## src/rtl/spi_pkg.sv

```systemverilog
// Shared types and constants for the SPI mode-0 responder.
// Latency: n/a (declarations only).
// Backpressure: n/a.
package spi_pkg;

    typedef enum logic [1:0] {
        ST_IDLE  = 2'd0,
        ST_SHIFT = 2'd1,
        ST_DONE  = 2'd2
    } state_t;

    // SCLK must be no faster than clk / MIN_SCLK_DIV so every SCLK phase
    // spans enough system clocks to survive synchronization and edge detection.
    localparam int MIN_SCLK_DIV = 8;

endpackage

```

## src/rtl/bit_synchronizer.sv

```systemverilog
// Multi-bit flop-chain synchronizer for independent slow asynchronous inputs.
// Latency: STAGES clk cycles from din to dout.
// Backpressure: none; samples every cycle.
module bit_synchronizer #(
    parameter int               WIDTH     = 1,
    parameter int               STAGES    = 2,
    parameter logic [WIDTH-1:0] RESET_VAL = '0
) (
    input  logic             clk,
    input  logic             rst_n,
    input  logic [WIDTH-1:0] din,
    output logic [WIDTH-1:0] dout
);

    logic [WIDTH-1:0] stage_q [STAGES];

    // Shift chain, preset to the idle level so reset release creates no edges
    always_ff @(posedge clk or negedge rst_n) begin
        if (!rst_n) begin
            for (int i = 0; i < STAGES; i++) begin
                stage_q[i] <= RESET_VAL;
            end
        end else begin
            stage_q[0] <= din;
            for (int i = 1; i < STAGES; i++) begin
                stage_q[i] <= stage_q[i-1];
            end
        end
    end

    assign dout = stage_q[STAGES-1];

endmodule

```

## src/rtl/spi_slave_responder.sv

```systemverilog
// SPI mode-0 slave: shifts a preloaded word out on MISO, captures the MOSI word, MSB first.
// Latency: SS_n fall -> MISO valid within SYNC_STAGES+2 clk; rx_valid 1 clk after last sampled rise.
// Backpressure: tx_ready low while the holding register is full; it empties at the next frame start.
module spi_slave_responder
    import spi_pkg::*;
#(
    parameter int                    DATA_WIDTH  = 16,
    parameter int                    SYNC_STAGES = 2,
    parameter logic [DATA_WIDTH-1:0] RESET_WORD  = '0
) (
    input  logic                  clk_clk,
    input  logic                  reset_reset_n,
    input  logic                  spi_sclk,
    input  logic                  spi_ss_n,
    input  logic                  spi_mosi,
    output logic                  spi_miso,
    output logic                  spi_miso_oe,
    input  logic [DATA_WIDTH-1:0] tx_data,
    input  logic                  tx_valid,
    output logic                  tx_ready,
    output logic [DATA_WIDTH-1:0] rx_data,
    output logic                  rx_valid,
    output logic                  frame_err,
    output logic                  busy
);

    localparam int DW = DATA_WIDTH;
    localparam int CW = $clog2(DW + 1);
    localparam logic [CW-1:0] CNT_LAST = CW'(DW - 1);
    localparam logic [CW-1:0] CNT_FULL = CW'(DW);

    logic [2:0]    sync_out;
    logic          sclk_s, ss_n_s, mosi_s;
    logic          sclk_d, ss_n_d;
    logic          ss_fall, ss_rise, sclk_rise, sclk_fall;
    logic [DW-1:0] hold_dat, last_tx, next_word;
    logic          hold_full, load_frame;
    logic [DW-1:0] shift_tx, shift_rx, rx_next;
    logic [CW-1:0] bit_cnt;
    state_t        state;

    // Order {sclk, ss_n, mosi}; idle preset is sclk=0, ss_n=1
    bit_synchronizer #(
        .WIDTH     (3),
        .STAGES    (SYNC_STAGES),
        .RESET_VAL (3'b010)
    ) u_sync (
        .clk   (clk_clk),
        .rst_n (reset_reset_n),
        .din   ({spi_sclk, spi_ss_n, spi_mosi}),
        .dout  (sync_out)
    );

    assign {sclk_s, ss_n_s, mosi_s} = sync_out;

    // One-cycle delayed copies of the synchronized lines for edge detection
    always_ff @(posedge clk_clk or negedge reset_reset_n) begin
        if (!reset_reset_n) begin
            sclk_d <= 1'b0;
            ss_n_d <= 1'b1;
        end else begin
            sclk_d <= sclk_s;
            ss_n_d <= ss_n_s;
        end
    end

    assign ss_fall   =  ss_n_d & ~ss_n_s;
    assign ss_rise   = ~ss_n_d &  ss_n_s;
    assign sclk_rise = ~sclk_d &  sclk_s;
    assign sclk_fall =  sclk_d & ~sclk_s;

    assign load_frame = (state == ST_IDLE) && ss_fall;
    assign next_word  = hold_full ? hold_dat : last_tx;
    assign tx_ready   = ~hold_full;
    assign rx_next    = (shift_rx << 1) | {{(DW-1){1'b0}}, mosi_s};

    // Holding register: filled on valid&ready, emptied when a frame starts
    always_ff @(posedge clk_clk or negedge reset_reset_n) begin
        if (!reset_reset_n) begin
            hold_dat  <= '0;
            hold_full <= 1'b0;
        end else if (load_frame) begin
            hold_full <= 1'b0;
        end else if (tx_valid && !hold_full) begin
            hold_dat  <= tx_data;
            hold_full <= 1'b1;
        end
    end

    // Frame FSM with shifters, bit counter and registered outputs
    always_ff @(posedge clk_clk or negedge reset_reset_n) begin
        if (!reset_reset_n) begin
            state       <= ST_IDLE;
            shift_tx    <= '0;
            shift_rx    <= '0;
            bit_cnt     <= '0;
            last_tx     <= RESET_WORD;
            spi_miso    <= 1'b0;
            spi_miso_oe <= 1'b0;
            busy        <= 1'b0;
            rx_data     <= '0;
            rx_valid    <= 1'b0;
            frame_err   <= 1'b0;
        end else begin
            rx_valid  <= 1'b0;
            frame_err <= 1'b0;
            case (state)
                ST_IDLE: begin
                    if (ss_fall) begin
                        shift_tx    <= next_word;
                        last_tx     <= next_word;
                        spi_miso    <= next_word[DW-1];
                        spi_miso_oe <= 1'b1;
                        busy        <= 1'b1;
                        bit_cnt     <= '0;
                        state       <= ST_SHIFT;
                    end
                end
                ST_SHIFT: begin
                    if (sclk_rise) begin
                        // Sample first; a coincident ss_rise still counts this bit
                        shift_rx <= rx_next;
                        bit_cnt  <= bit_cnt + 1'b1;
                        if (bit_cnt == CNT_LAST) begin
                            rx_data  <= rx_next;
                            rx_valid <= 1'b1;
                            if (ss_rise) begin
                                spi_miso    <= 1'b0;
                                spi_miso_oe <= 1'b0;
                                busy        <= 1'b0;
                                state       <= ST_IDLE;
                            end else begin
                                state <= ST_DONE;
                            end
                        end else if (ss_rise) begin
                            frame_err   <= 1'b1;
                            spi_miso    <= 1'b0;
                            spi_miso_oe <= 1'b0;
                            busy        <= 1'b0;
                            state       <= ST_IDLE;
                        end
                    end else if (ss_rise) begin
                        frame_err   <= 1'b1;
                        spi_miso    <= 1'b0;
                        spi_miso_oe <= 1'b0;
                        busy        <= 1'b0;
                        state       <= ST_IDLE;
                    end else if (sclk_fall && (bit_cnt < CNT_FULL)) begin
                        shift_tx <= shift_tx << 1;
                        spi_miso <= shift_tx[DW-2];
                    end
                end
                ST_DONE: begin
                    // MISO holds the last bit; further SCLK activity is ignored
                    if (ss_rise) begin
                        spi_miso    <= 1'b0;
                        spi_miso_oe <= 1'b0;
                        busy        <= 1'b0;
                        state       <= ST_IDLE;
                    end
                end
                default: state <= ST_IDLE;
            endcase
        end
    end

endmodule

```

## config.mk

```make
export PLATFORM = asap7
export DESIGN_NAME = spi_slave_responder
export DESIGN_NICKNAME = d
export VERILOG_FILES = /design/src/rtl/spi_pkg.sv /design/src/rtl/bit_synchronizer.sv /design/src/rtl/spi_slave_responder.sv
export SDC_FILE = /design/constraint.sdc
export NUM_CORES = 1
export LEC_CHECK = 0
export BUFFER_PORTS_ARGS = -buffer_cell BUFx4_ASAP7_75t_R
export CAP_MARGIN = 0
export CORE_ASPECT_RATIO = 0.9
export CORE_MARGIN = 1
export CORE_UTILIZATION = 59
export CORNER = WC
export DETAILED_ROUTE_END_ITERATION = 8
export GPL_TIMING_DRIVEN = 0
export PLACE_DENSITY = 0.78
export REMOVE_ABC_BUFFERS = 1
export SKIP_LAST_GASP = 1
export SYNTH_ARGS = -nofsm -noshare
export SYNTH_HDL_FRONTEND = slang
export SYNTH_SLANG_ARGS = --single-unit
```

## constraint.sdc

```tcl
# times in ps, capacitances in fF
create_clock -name clk_clk -period 647 [get_ports clk_clk]
set_input_delay 161.75 -clock clk_clk [delete_from_list [all_inputs] [get_ports clk_clk]]
set_output_delay 161.75 -clock clk_clk [all_outputs]
set_load 10 [all_outputs]
```

## asap7_excerpts/config.mk

```make
# From asap7/config.mk (excerpt)
# A value set with ?= is a default, which the design's own settings replace.
export DONT_USE_CELLS          = *x1p*_ASAP7* *xp*_ASAP7*
export DONT_USE_CELLS          += SDF* ICG*
export PLACE_DENSITY ?= 0.60
export MIN_ROUTING_LAYER       ?= M2
export MIN_CLK_ROUTING_LAYER   ?= M4
export MAX_ROUTING_LAYER       ?= M7
```

## asap7_excerpts/tech.lef

```lef
# From asap7/lef/asap7_tech_1x_201209.lef (excerpt)
LAYER M1
  TYPE ROUTING ;
  DIRECTION VERTICAL ;
  PITCH 0.036 ;
  WIDTH 0.018 ;
END M1
LAYER M2
  TYPE ROUTING ;
  DIRECTION HORIZONTAL ;
  WIDTH 0.018 ;
  PITCH 0.045 0.036 ;
END M2
LAYER M3
  TYPE ROUTING ;
  DIRECTION VERTICAL ;
  PITCH 0.036 ;
  WIDTH 0.018 ;
END M3
LAYER M4
  TYPE ROUTING ;
  DIRECTION HORIZONTAL ;
  PITCH 0.048 ;
  WIDTH 0.024 ;
END M4
LAYER M5
  TYPE ROUTING ;
  DIRECTION VERTICAL ;
  PITCH 0.048 ;
  WIDTH 0.024 ;
END M5
LAYER M6
  TYPE ROUTING ;
  DIRECTION HORIZONTAL ;
  PITCH 0.064 ;
  WIDTH 0.032 ;
END M6
LAYER M7
  TYPE ROUTING ;
  DIRECTION VERTICAL ;
  PITCH 0.064 ;
  WIDTH 0.032 ;
  TYPE ROUTING ;
  DIRECTION VERTICAL ;
END M7
# From asap7/lef/asap7sc7p5t_28_R_1x_220121a.lef (excerpt)
SITE asap7sc7p5t
  CLASS CORE ;
  SIZE 0.054 BY 0.270 ;
END asap7sc7p5t
```

## asap7_excerpts/setRC.tcl

```tcl
# From asap7/setRC.tcl (excerpt)
# kohm/um and fF/um, for estimates until the routed wires are extracted.
set_layer_rc -layer M2 -resistance 4.62311E-02 -capacitance 1.84542E-01
set_layer_rc -layer M3 -resistance 3.63251E-02 -capacitance 1.53955E-01
set_layer_rc -layer M4 -resistance 2.03083E-02 -capacitance 1.89434E-01
set_layer_rc -layer M5 -resistance 1.93005E-02 -capacitance 1.71593E-01
set_layer_rc -layer M6 -resistance 1.18619E-02 -capacitance 1.76146E-01
set_layer_rc -layer M7 -resistance 1.25311E-02 -capacitance 1.47030E-01
set_wire_rc -signal -resistance 3.23151E-02 -capacitance 1.73323E-01
set_wire_rc -clock -resistance 5.13971E-02 -capacitance 1.44549E-01
```

## asap7_excerpts/cells.lib

```liberty
/* Parts of the Liberty data used for synthesis and timing (excerpt, values as in the source). It
   holds, for a selection of cell families, the type with the most total area after synthesis of run
   1. Some cells of the worst setup path after layout of run 1 are included. Some of that path's
   arcs have their delay table, with only the index points near the path's slews and loads. Units
   and nominal conditions, the same in each file, are given once. Everything else is left out. */
/* asap7/lib/NLDM/asap7sc7p5t_AO_RVT_SS_nldm_211120.lib.gz */
library (asap7sc7p5t_AO_RVT_SS_nldm_211120) {
  delay_model : table_lookup;
  capacitive_load_unit (1,ff);
  leakage_power_unit : "1pW";
  time_unit : "1ps";
  voltage_unit : "1V";
  nom_temperature : 100;
  nom_voltage : 0.63;
  operating_conditions (PVT_0P63V_100C) {
    process : 1;
    temperature : 100;
    voltage : 0.63;
  }
  cell (AOI21x1_ASAP7_75t_R) {
    area : 0.11664;
    leakage_power () {
      value : 1808.77;
    }
    pin (Y) {
      direction : output;
      function : "(!A1 * !B) + (!A2 * !B)";
    }
    pin (A1) {
      direction : input;
      capacitance : 1.02945;
    }
    pin (A2) {
      direction : input;
      capacitance : 0.885352;
    }
    pin (B) {
      direction : input;
      capacitance : 1.06635;
    }
  }
}
/* asap7/lib/NLDM/asap7sc7p5t_OA_RVT_SS_nldm_211120.lib.gz */
library (asap7sc7p5t_OA_RVT_SS_nldm_211120) {
  lu_table_template (delay_template_7x7_x1) {
    variable_1 : input_net_transition;
    variable_2 : total_output_net_capacitance;
  }
  cell (OA21x2_ASAP7_75t_R) {
    area : 0.10206;
    leakage_power () {
      value : 2495.68;
    }
    pin (Y) {
      direction : output;
      function : "(A1 * B) + (A2 * B)";
      timing () {
        related_pin : "A2";
        timing_sense : positive_unate;
        timing_type : combinational;
        cell_rise (delay_template_7x7_x1) {
          index_1 ("160, 320");
          index_2 ("1.44, 2.88, 5.76");
          values ( \
            "64.0367, 69.9439, 80.5234", \
            "82.2653, 89.0499, 99.8085" \
          );
        }
      }
    }
    pin (A1) {
      direction : input;
      capacitance : 0.513005;
    }
    pin (A2) {
      direction : input;
      capacitance : 0.542924;
    }
    pin (B) {
      direction : input;
      capacitance : 0.531608;
    }
  }
}
/* asap7/lib/NLDM/asap7sc7p5t_SEQ_RVT_SS_nldm_220123.lib */
library (asap7sc7p5t_SEQ_RVT_SS_nldm_220123) {
  lu_table_template (delay_template_7x7) {
    variable_1 : input_net_transition;
    variable_2 : total_output_net_capacitance;
  }
  cell (DFFASRHQNx1_ASAP7_75t_R) {
    area : 0.37908;
    leakage_power () {
      value : 4004.39;
    }
    pin (QN) {
      direction : output;
      function : "IQN";
      timing () {
        related_pin : "CLK";
        timing_sense : non_unate;
        timing_type : rising_edge;
        cell_fall (delay_template_7x7) {
          index_1 ("10, 20, 40, 80");
          index_2 ("5.76, 11.52");
          values ( \
            "126.286, 158.988", \
            "129.978, 162.66", \
            "136.878, 169.595", \
            "147.952, 180.674" \
          );
        }
      }
    }
    pin (CLK) {
      direction : input;
      capacitance : 0.433982;
    }
    pin (D) {
      direction : input;
      capacitance : 0.527811;
    }
    pin (RESETN) {
      direction : input;
      capacitance : 0.704025;
    }
    pin (SETN) {
      direction : input;
      capacitance : 1.02641;
    }
    ff (IQN,IQNN) {
      clear : "!SETN";
      clocked_on : "CLK";
      next_state : "!D";
      preset : "!RESETN";
    }
  }
}
/* asap7/lib/NLDM/asap7sc7p5t_SIMPLE_RVT_SS_nldm_211120.lib.gz */
library (asap7sc7p5t_SIMPLE_RVT_SS_nldm_211120) {
  lu_table_template (delay_template_7x7_x1) {
    variable_1 : input_net_transition;
    variable_2 : total_output_net_capacitance;
  }
  cell (AND2x2_ASAP7_75t_R) {
    area : 0.08748;
    leakage_power () {
      value : 2258.46;
    }
    pin (Y) {
      direction : output;
      function : "(A * B)";
    }
    pin (A) {
      direction : input;
      capacitance : 0.447496;
    }
    pin (B) {
      direction : input;
      capacitance : 0.490388;
    }
  }
  cell (AND3x2_ASAP7_75t_R) {
    area : 0.10206;
    pin (Y) {
      direction : output;
      function : "(A * B * C)";
      timing () {
        related_pin : "C";
        timing_sense : positive_unate;
        timing_type : combinational;
        cell_rise (delay_template_7x7_x1) {
          index_1 ("160, 320");
          index_2 ("23.04, 46.08, 92.16");
          values ( \
            "142.3, 216.391, 364", \
            "159.822, 234.174, 381.979" \
          );
        }
      }
    }
    pin (A) {
      direction : input;
      capacitance : 0.548068;
    }
    pin (B) {
      direction : input;
      capacitance : 0.509482;
    }
    pin (C) {
      direction : input;
      capacitance : 0.542222;
    }
  }
  cell (NAND2x1_ASAP7_75t_R) {
    area : 0.08748;
    pin (Y) {
      direction : output;
      function : "(!A) + (!B)";
      timing () {
        related_pin : "A";
        timing_sense : negative_unate;
        timing_type : combinational;
        cell_rise (delay_template_7x7_x1) {
          index_1 ("40, 80, 160");
          index_2 ("0.72, 1.44, 2.88");
          values ( \
            "27.0473, 32.5429, 42.1174", \
            "36.5192, 44.0199, 56.3233", \
            "49.6106, 59.9014, 76.6312" \
          );
        }
      }
    }
    pin (A) {
      direction : input;
      capacitance : 0.924899;
    }
    pin (B) {
      direction : input;
      capacitance : 0.924444;
    }
  }
  cell (OR3x2_ASAP7_75t_R) {
    area : 0.10206;
    pin (Y) {
      direction : output;
      function : "(A) + (B) + (C)";
      timing () {
        related_pin : "C";
        timing_sense : positive_unate;
        timing_type : combinational;
        cell_rise (delay_template_7x7_x1) {
          index_1 ("40, 80");
          index_2 ("23.04, 46.08");
          values ( \
            "106.324, 180.211", \
            "116.511, 190.396" \
          );
        }
      }
    }
    pin (A) {
      direction : input;
      capacitance : 0.54974;
    }
    pin (B) {
      direction : input;
      capacitance : 0.50876;
    }
    pin (C) {
      direction : input;
      capacitance : 0.538296;
    }
  }
}
```

---- Cells and area after synthesis of run 1, for the excerpt's cell types ----
instances and area
  library cell                   number  area of all instances (um^2)
  DFFASRHQNx1                    98      37.150
  AOI21x1                        48      5.599
  AND2x2                         37      3.237
  OA21x2                         25      2.552
  NAND2x1                        21      1.837
  AND3x2                         1       0.102
  OR3x2                          1       0.102
  types not in the excerpt (20)  178     15.017
  all cells                      409     65.595

---- Slew, load and delay along the final worst setup path of run 1 ----
Loads are pin plus wire capacitance. Wire resistance can move a delay away from a plain table lookup.
launch
  path type ............................... flip-flop to flip-flop
  launch clock arrival .................... 93.3 ps
arc by arc
  library cell  arc        transitions   wire delay to the input (ps)  slew at the input (ps)  fanout  load capacitance (fF)  cell delay (ps)
  DFFASRHQNx1   CLK -> QN  rise -> fall  0.0                           38.8                    8       5.97                   137.5
  NAND2x1       A -> Y     fall -> rise  0.3                           90.6                    3       2.39                   54.6
  OR3x2         C -> Y     rise -> rise  0.1                           61.4                    24      23.36                  108.6
  AND3x2        C -> Y     rise -> rise  9.2                           185.0                   32      28.06                  159.0
  OA21x2        A2 -> Y    rise -> rise  3.8                           221.8                   1       0.64                   67.6
end of the path
  arrival time ............................ 634.1 ps
  data required time ...................... 714.1 ps
  setup slack ............................. 80.0 ps

==> flow_metrics.tcl, run 1 <==
set metrics [dict create \
    synth_seq_cells 98 \
    cts.sinks 98 \
    track_usage_pct 8.32 \
    synth.avg_cell_area_um2 0.160 \
    ir_drop_mv 3.38 \
    status "completed" \
    leakage_nw 755 \
    wl_per_cell_um 1.66 \
    worstSetupEndpointType "flip-flop" \
    crit-reg2reg-launch "state[1]$_DFFE_PN0P_" \
    num_antenna_cells 0 \
    final_max_slew_viol_count 0 \
    die_width_um 13.1 \
    cts_tree "done" \
    fin_util_pct 71.2 \
    startpoint_type "flip-flop" \
    ios 44 \
    r2r_cells 4 \
    clk_pin_slew_worst_paths_ps 41 \
    cp_slowest_cell "AND3x2" \
    clockRootBuffer "BUFx4" \
    seq_area_um2 37.1 \
    synthDistinctLibCells 27 \
    portBuffers 43 \
    dieArea_um2 157 \
    drive_above_1_share_pct 29.7 \
    rows 36 \
    cts_buffers 9 \
    grt_max_degree 37 \
    rrSetupSlack_ps 80 \
    crit_buf_inv 0 \
    setup_viol 0 \
    whs_endpoint "u_sync.dout[0]$_DFF_PN0_" \
    critPathMaxFanout 32 \
    multiInputGateArea_um2 24.8 \
    max_freq_mhz 1760 \
    min_path_cells 1 \
    drt_wl_total_um 1020 \
    worstSkewPairLatency_ps 94 \
    r2r_end "hold_dat[0]$_DFFE_PN0P_" \
    crit_chain "NAND2x1 > OR3x2 > AND3x2 > OA21x2" \
    fin_nets 560 \
    path_class "flip-flop to flip-flop" \
    fin_crit_sh_pct 87.6 \
    drt-vias-per-instance 6.52 \
    grt_overflow 0 \
    skew_ps 6.88 \
    initial_core_util_pct 61.0 \
    synth-seq-area-share_pct 56.6 \
    dieHeight_um 12.0 \
    max_stage_delay_ps 159 \
    hold_violations 0 \
    cellPowerDensity_nw_per_um2 5370 \
    drtAntennaViolNets 0 \
    syn_area_um2 65.6 \
    gp_congestion 0.498 \
    grt_pass1_vias 4046 \
    grt_pass1_wl_um 1780 \
    coreArea_um2 108 \
    yosys_warnings 1 \
    tns_ps 0 \
    syn-instance-count 409 \
    place_hpwl_um 693 \
    fillers 573 \
    max_cap_viol_count 0 \
    critPathTopFamily "simple AND/OR/NAND/NOR gates" \
    tightest_slew_ps 296 \
    cts.hold.buffers_added 0 \
    rsz0062_at_grt "false" \
    min_period_ps 567 \
    drc 0 \
    hp-start "u_sync.stage_q[3]$_DFF_PN0_" \
    dr.pass1.iters 4 \
    num_vias 4002 \
    hold_class "flip-flop to flip-flop" \
    cts_resized 0 \
    cts_max_path_buffers 2 \
    critPathArrivalTime_ps 634 \
    drtIter0Drc 108 \
    required_ps 714 \
    cts_htree_levels 3 \
    slew_headroom_pct 7.37 \
    areaGrowthSynthToFinish_pct 16.8 \
    cts_setup_buffers 0 \
]
==> cell usage in the layout (no fill, tap or decap), drive strengths merged <==
cell type / n
OR3: 3
AND2: 37
OR2: 16
INV: 35
AND3: 23
AOI21: 48
XOR2: 1
DFFASRHQN: 98
NAND2: 21
OAI22: 2
NOR2: 16
BUF: 59
OA21: 25
AND4: 2
OR4: 5
OA211: 17
TIEHI: 98
AO21: 34
OAI21: 1
NOR3: 1
==> logic make-up after synthesis <==
family / Yosys count / synth area share [%]
compound gates: 127 / 20.6
simple gates: 124 / 16.9
flops: 98 / 56.6
buf+inv: 58 / 5.51
xor+xnor: 1 / 0.244
other cells: 1 / 0.0667
==> final cells by class <==
type / count / area share [%]
Sequential cell: 98 / 48.5
Tie cell: 98 / 5.60
Tap cell: 72 / 2.74
Timing Repair Buffer: 45 / 6.57
Clock inverter: 1 / 0.0952
Clock buffer: 14 / 2.15
Inverter: 34 / 1.98
Multi-Input combinational cell: 252 / 32.4
==> synthesized netlist by cell type <==
master	n	area share, %
OAI21x1	1	0.18
BUFx6f	2	0.44
BUFx2	12	1.3
AND4x1	2	0.31
NOR2x1	15	2.0
OR4x1	5	0.78
OA21x2	25	3.9
AND2x2	37	4.9
OR3x2	1	0.16
AND3x2	1	0.16
OR2x2	16	2.1
XOR2x2	1	0.24
NAND2x1	21	2.8
AND3x1	22	2.9
INVx2	2	0.18
DFFASRHQNx1	98	57
BUFx4f	2	0.36
OAI22x1	2	0.44
INVx1	32	2.1
AO21x1	34	4.5
BUFx3	8	1.1
NOR3x1	1	0.24
AOI21x1	48	8.5
OA211x2	17	3.0
TIEHIx1	1	0.067
NOR2x2	1	0.22
OR3x1	2	0.27
==> stage by stage <==
step	worst slack, ps	instances	hold slack [ps]	area, um2	power (mW)
6_report	80.0	614	61.4	76.6	0.411
5_1_grt	59.5	614	66.1	76.6	0.426
4_1_cts	84.8	614	61.8	76.6	0.412
3_5_place_dp	88.9	599	68.4	74.9	0.336
3_3_place_gp	96.2	597	67.4	74.2	0.331
2_1_floorplan	81.1	482	67.2	67.7	0.312
==> state kept, by name, summed over array words and instances (netlist names) <==
| signal | flops |
|---|---|
| busy | 1 |
| hold_dat | 16 |
| state | 2 |
| frame_err | 1 |
| u_sync.stage_q | 3 |
| last_tx | 16 |
| u_sync.dout | 3 |
| hold_full | 1 |
| sclk_d | 1 |
| rx_data | 16 |
| bit_cnt | 5 |
| shift_rx | 15 |
| ss_n_d | 1 |
| shift_tx | 15 |
| rx_valid | 1 |
| spi_miso | 1 |
==> metal layers <==
layer | wire [um] | share of wire, % | GRT usage, % | up-vias
M7 | 0 | 0 | 0 | -
M6 | 0 | 0 | 0 | 0
M5 | 32 | 3.1 | 2.56 | 0
M4 | 72 | 7.1 | 2.56 | 34
M3 | 552 | 54 | 18.1 | 199
M2 | 359 | 35 | 17.4 | 2252
M1 | - | - | - | 1517
==> where the power goes <==
group          switching (mW)  internal (mW)  total [mW]
Sequential             0.0378          0.185       0.223
Combinational          0.0523         0.0564       0.109
Clock                  0.0423         0.0366      0.0790
Total                   0.132          0.278       0.411
==> worst reg2reg max path, stage by stage (launching register included) <==
cell and delay [ps]:
DFFASRHQNx1 137, NAND2x1 55, OR3x2 109, AND3x2 168, OA21x2 71
==> worst max path at each step <==
| stage | slack [ps] | endpoint | depth (start not counted) | from |
|---|---|---|---|---|
| after floorplan | 81 | shift_tx[10]$_DFFE_PN0P_ | 5 | hold_full$_DFFE_PN0P_ |
| after global placement | 96 | hold_dat[0]$_DFFE_PN0P_ | 4 | state[1]$_DFFE_PN0P_ |
| after detailed placement | 89 | shift_tx[9]$_DFFE_PN0P_ | 5 | hold_full$_DFFE_PN0P_ |
| after CTS | 85 | hold_dat[0]$_DFFE_PN0P_ | 4 | state[1]$_DFFE_PN0P_ |
| after global routing | 60 | hold_dat[5]$_DFFE_PN0P_ | 5 | state[1]$_DFFE_PN0P_ |
| final | 80 | hold_dat[0]$_DFFE_PN0P_ | 4 | state[1]$_DFFE_PN0P_ |
Power figures use the tool's default switching activity.
==> run 2, diff against run 1 <==
CTS_BUF_LIST = BUFx8_ASAP7_75t_R   (was default)
CTS_CLUSTER_DIAMETER = 30   (was default)
GPL_TIMING_DRIVEN = 1   (was 0)
==> run 2 against run 1 <==
Effect of this change:
- maximum frequency up 7.3%
- non-clock buffer count up 2
- total power up 4.4%
- count of clock-buffer cells in the layout down 5
- cell count up 0.49%
- worst hold slack better by 4.1 ps
- largest cell class unchanged
- global-route usage up 0.24 points
- register-to-register slack better by 39 ps
- largest power group unchanged
- clock skew up 0.40 ps
==> flow_metrics.tcl, run 2 (synthesis results as in run 1) <==
set metrics [dict create \
    status "completed" \
    cts_resized 0 \
    drt-vias-per-instance 6.47 \
    max_cap_viol_count 0 \
    grt_max_degree 68 \
    grt_overflow 0 \
    drtAntennaViolNets 0 \
    hold_violations 0 \
    drtIter0Drc 94 \
    r2r_end "rx_data[5]$_DFFE_PN0P_" \
    wl_per_cell_um 1.70 \
    cts_max_path_buffers 2 \
    ios 44 \
    areaGrowthSynthToFinish_pct 17.6 \
    grt_pass1_wl_um 1800 \
    max_freq_mhz 1890 \
    dr.pass1.iters 3 \
    net-switching-power_uw 144 \
    required_ps 698 \
    hp-start "u_sync.stage_q[3]$_DFF_PN0_" \
    setup.worst_path.start "state[0]$_DFFE_PN0P_" \
    rsz0062_at_grt "false" \
    clk_pin_slew_worst_paths_ps 30 \
    num_antenna_cells 0 \
    place_hpwl_um 714 \
    power_frac_comb_pct 25.6 \
    coreArea_um2 108 \
    pwr-share-clk_pct 22.5 \
    final_max_slew_viol_count 0 \
    crit_end "rx_data[5]$_DFFE_PN0P_" \
    cellPowerDensity_nw_per_um2 5570 \
    dieHeight_um 12.0 \
    switching_share_pct 33.5 \
    fin_ws_ps 119 \
    cts_setup_buffers 0 \
    track_usage_pct 8.56 \
    worstSkewPairLatency_ps 81 \
    min_path_cells 1 \
    placed_cells 601 \
    initial_core_util_pct 61.0 \
    final_cell_mix "DFFASRHQNx1 (98), TIEHIx1 (98), AOI21x1 (48)" \
    gp_congestion 0.531 \
    tns_ps 0 \
    r2r_cells 5 \
    dieArea_um2 157 \
    skew_ps 7.29 \
    ir_drop_mv 3.53 \
    num_vias 3989 \
    crit-reg2reg-launch "state[0]$_DFFE_PN0P_" \
    grt_pass1_vias 3899 \
    die_width_um 13.1 \
    critPathArrivalTime_ps 579 \
    cts_buffers 9 \
    cts_htree_levels 3 \
    clockRootBuffer "BUFx8" \
    worstSetupEndpointType "flip-flop" \
    critPathMaxFanout 35 \
    rrSetupSlack_ps 119 \
    tightest_slew_ps 266 \
    seq_power_share_pct 51.9 \
    cts_tree "done" \
    path_class "flip-flop to flip-flop" \
    final-instance-count-excl-fill 617 \
    portBuffers 43 \
    top_regs "hold_dat x16, last_tx x16, rx_data x16" \
    p_int_uw 285 \
    hold_class "flip-flop to flip-flop" \
    pre_cts_slack_ps 131 \
    startpoint_type "flip-flop" \
    fin_crit_sh_pct 81.6 \
    fillers 527 \
    cts.hold.buffers_added 0 \
    cts.sinks 98 \
    drt_wl_total_um 1050 \
    min_period_ps 528 \
    drc 0 \
    leakage_nw 761 \
    setup_viol 0 \
    fin_nets 562 \
    slew_headroom_pct 17.0 \
    drive_above_1_share_pct 30.1 \
    rows 36 \
]
-- run 2: cell types whose count changed in the layout (fill, tap and decap cells not counted) --
cell | before | now
BUFx6f | 0 | 1
BUFx8 | 1 | 9
BUFx16f | 2 | 0
INVx5 | 0 | 3
INVx6 | 0 | 2
INVx4 | 0 | 1
CKINVDCx6p67 | 0 | 1
BUFx2 | 2 | 3
BUFx4 | 52 | 43
INVx3 | 1 | 0
BUFx10 | 2 | 0
-- run 2: layer usage --
metal	up-vias	wire, um	GRT usage (%)
M7	-	0	0
M6	0	0	0
M5	0	29	2.54
M4	31	72	2.69
M3	204	569	18.6
M2	2232	376	18.1
M1	1522	-	-
-- run 2: final cells by class --
type / instances / area (um2) / area share (%)
Sequential cell: 98 / 37.1 / 48.2
Multi-Input combinational cell: 252 / 24.8 / 32.1
Timing Repair Buffer: 47 / 4.75 / 6.16
Tie cell: 98 / 4.29 / 5.56
Tap cell: 72 / 2.10 / 2.72
Clock buffer: 9 / 1.57 / 2.04
Inverter: 34 / 1.52 / 1.97
Clock inverter: 7 / 0.977 / 1.27
-- run 2: worst min path at each step --
| stage | endpoint | slack, ps |
|---|---|---|
| after floorplan | u_sync.dout[0]$_DFF_PN0_ | 67 |
| after global placement | u_sync.dout[2]$_DFF_PN0_ | 67 |
| after detailed placement | u_sync.dout[1]$_DFF_PN1_ | 69 |
| after CTS | u_sync.dout[1]$_DFF_PN1_ | 64 |
| after global routing | u_sync.dout[2]$_DFF_PN0_ | 66 |
| final | u_sync.dout[0]$_DFF_PN0_ | 65 |
-- run 2: power by group through the flow --
stage | Clock [mW] | Combinational [mW] | Sequential, mW
3_5_place_dp | 0 | 0.110 | 0.226
2_1_floorplan | 0 | 0.0906 | 0.222
6_report | 0.0965 | 0.110 | 0.223
3_3_place_gp | 0 | 0.107 | 0.224
5_1_grt | 0.102 | 0.116 | 0.226
4_1_cts | 0.0980 | 0.110 | 0.223
-- run 2: worst max-delay path: stages (launching register included) --
cell	delay (ps)
DFFASRHQNx1	120
INVx1	43
NAND2x1	98
NOR2x2	144
NAND2x1	45
OA21x2	40
-- run 2: per-stage QoR --
step / hold WS, ps / power, mW / util [%] / area, um2
3_3_place_gp: 67.3 / 0.332 / 69.3 / 74.6
5_1_grt: 66.2 / 0.445 / 71.7 / 77.1
2_1_floorplan: 67.2 / 0.312 / - / 67.7
3_5_place_dp: 68.9 / 0.336 / 69.3 / 74.6
4_1_cts: 64.1 / 0.431 / 71.7 / 77.1
6_report: 65.5 / 0.429 / 71.7 / 77.1
==> run 3, diff against run 2 <==
clock period = 520 ps   (was 647 ps; I/O delays follow)
==> run 3 against run 2 <==
Effect of this change:
- worst hold slack worse by 3.0 ps
- utilization is 0.33 points higher
- clock skew is 2.4 ps lower
- sequential power is 24% higher
- highest routed layer unchanged
==> flow_metrics.tcl, run 3 (synthesis results as in run 1) <==
set metrics [dict create \
    status "completed" \
    critPathArrivalTime_ps 325 \
    setup_viol 0 \
    drtIter0Drc 92 \
    grt_overflow 0 \
    placed_cells 607 \
    cts_resized 0 \
    grt_max_degree 44 \
    cts_max_path_buffers 2 \
    drtAntennaViolNets 0 \
    fin_crit_sh_pct 87.5 \
    initial_core_util_pct 61.0 \
    required_ps 390 \
    tightest_slew_ps 229 \
    rows 36 \
    drt-vias-per-instance 6.52 \
    holdWs_ps 62.4 \
    leakage_nw 781 \
    worstSetupEndpointType "output port" \
    final_cell_mix "DFFASRHQNx1 (98), TIEHIx1 (98), AOI21x1 (48)" \
    final_max_slew_viol_count 0 \
    postLayoutCellArea_um2 77.5 \
    critPathMaxFanout 20 \
    track_usage_pct 8.49 \
    gp_congestion 0.528 \
    cts_setup_buffers 0 \
    grt_pass1_vias 3917 \
    path_class "flip-flop to output port" \
    cts_htree_levels 3 \
    ios 44 \
    min_period_ps 455 \
    grt_pass1_wl_um 1790 \
    worstSkewPairLatency_ps 78 \
    die_width_um 13.1 \
    drive_above_1_share_pct 30.9 \
    drc 0 \
    cts_buffers 9 \
    final-instance-count-excl-fill 623 \
    max_cap_viol_count 0 \
    cellPowerDensity_nw_per_um2 6850 \
    cts.hold.buffers_added 0 \
    place_hpwl_um 755 \
    coreArea_um2 108 \
    dieArea_um2 157 \
    skew_ps 4.92 \
    wl_per_cell_um 1.70 \
    portBuffers 43 \
    startpoint_type "flip-flop" \
    ir_drop_mv 3.99 \
    max_freq_mhz 2200 \
    rsz0062_at_grt "false" \
    top_regs "hold_dat x16, last_tx x16, rx_data x16" \
    clk_pin_slew_worst_paths_ps 27 \
    num_antenna_cells 0 \
    dieHeight_um 12.0 \
    areaGrowthSynthToFinish_pct 18.1 \
    slew_headroom_pct 28.6 \
    fillers 558 \
    fin_nets 568 \
    cts_tree "done" \
    cts.sinks 98 \
    rrSetupSlack_ps 71 \
    num_vias 4063 \
    placed_cell_area_um2 75.2 \
    hold_violations 0 \
    clockRootBuffer "BUFx8" \
    hold_class "flip-flop to flip-flop" \
    dr.pass1.iters 3 \
    drt_wl_total_um 1060 \
]
## run 3: changes by cell type in the layout (fill, tap and decap cells not counted), sizes merged
cell and delta:
BUF +8, CKINVDC -1, INV -1
## run 3: final cells by class
| cell class | count | area, um2 | share of cell area [%] |
|---|---|---|---|
| Clock buffer | 11 | 1.92 | 2.48 |
| Clock inverter | 5 | 0.335 | 0.433 |
| Inverter | 34 | 1.52 | 1.96 |
| Multi-Input combinational cell | 252 | 24.8 | 32.0 |
| Sequential cell | 98 | 37.1 | 47.9 |
| Tap cell | 72 | 2.10 | 2.71 |
| Tie cell | 98 | 4.29 | 5.53 |
| Timing Repair Buffer | 53 | 5.39 | 6.96 |
## run 3: worst paths after layout
path | start | endpoint | depth (start not counted)
max in group asynchronous | reset_reset_n | spi_miso$_DFFE_PN0P_ | 2
min reg2reg | u_sync.stage_q[4]$_DFF_PN1_ | u_sync.dout[1]$_DFF_PN1_ | 1
min | u_sync.stage_q[4]$_DFF_PN1_ | u_sync.dout[1]$_DFF_PN1_ | 1
max reg2reg | bit_cnt[0]$_DFFE_PN0P_ | rx_data[0]$_DFFE_PN0P_ | 5
max | hold_full$_DFFE_PN0P_ | tx_ready | 2
min in group asynchronous | reset_reset_n | hold_dat[13]$_DFFE_PN0P_ | 1
## run 3: through the flow
step | total power, mW | utilization, % | setup WS [ps] | setup TNS, ps
after detailed placement | 0.418 | 69.9 | 76.2 | 0
final | 0.531 | 72.0 | 64.9 | 0
after CTS | 0.532 | 72.0 | 62.7 | 0
after floorplan | 0.389 | - | -45.9 | -615
after global placement | 0.414 | 69.9 | 83.6 | 0
after global routing | 0.548 | 72.0 | 52.2 | 0
## run 3: routing by layer
layer | vias up | wire [um] | GRT usage [%]
M7 | - | 0 | 0
M6 | 0 | 0 | 0
M5 | 0 | 27 | 2.31
M4 | 36 | 96 | 2.71
M3 | 218 | 547 | 17.8
M2 | 2275 | 389 | 18.7
M1 | 1534 | - | -
## run 3: worst max-delay path, cell delays in order, from the launching register on
cell,delay [ps]
DFFASRHQNx1,89
BUFx2,76
BUFx4,80
## run 3: power by group
group / leakage, nW / total [mW] / switching, mW / internal (mW)
sequential: 236 / 0.277 / 0.0457 / 0.231
clock: 40.9 / 0.115 / 0.0568 / 0.0586
combinational: 503 / 0.138 / 0.0671 / 0.0701
total: 781 / 0.531 / 0.170 / 0.360
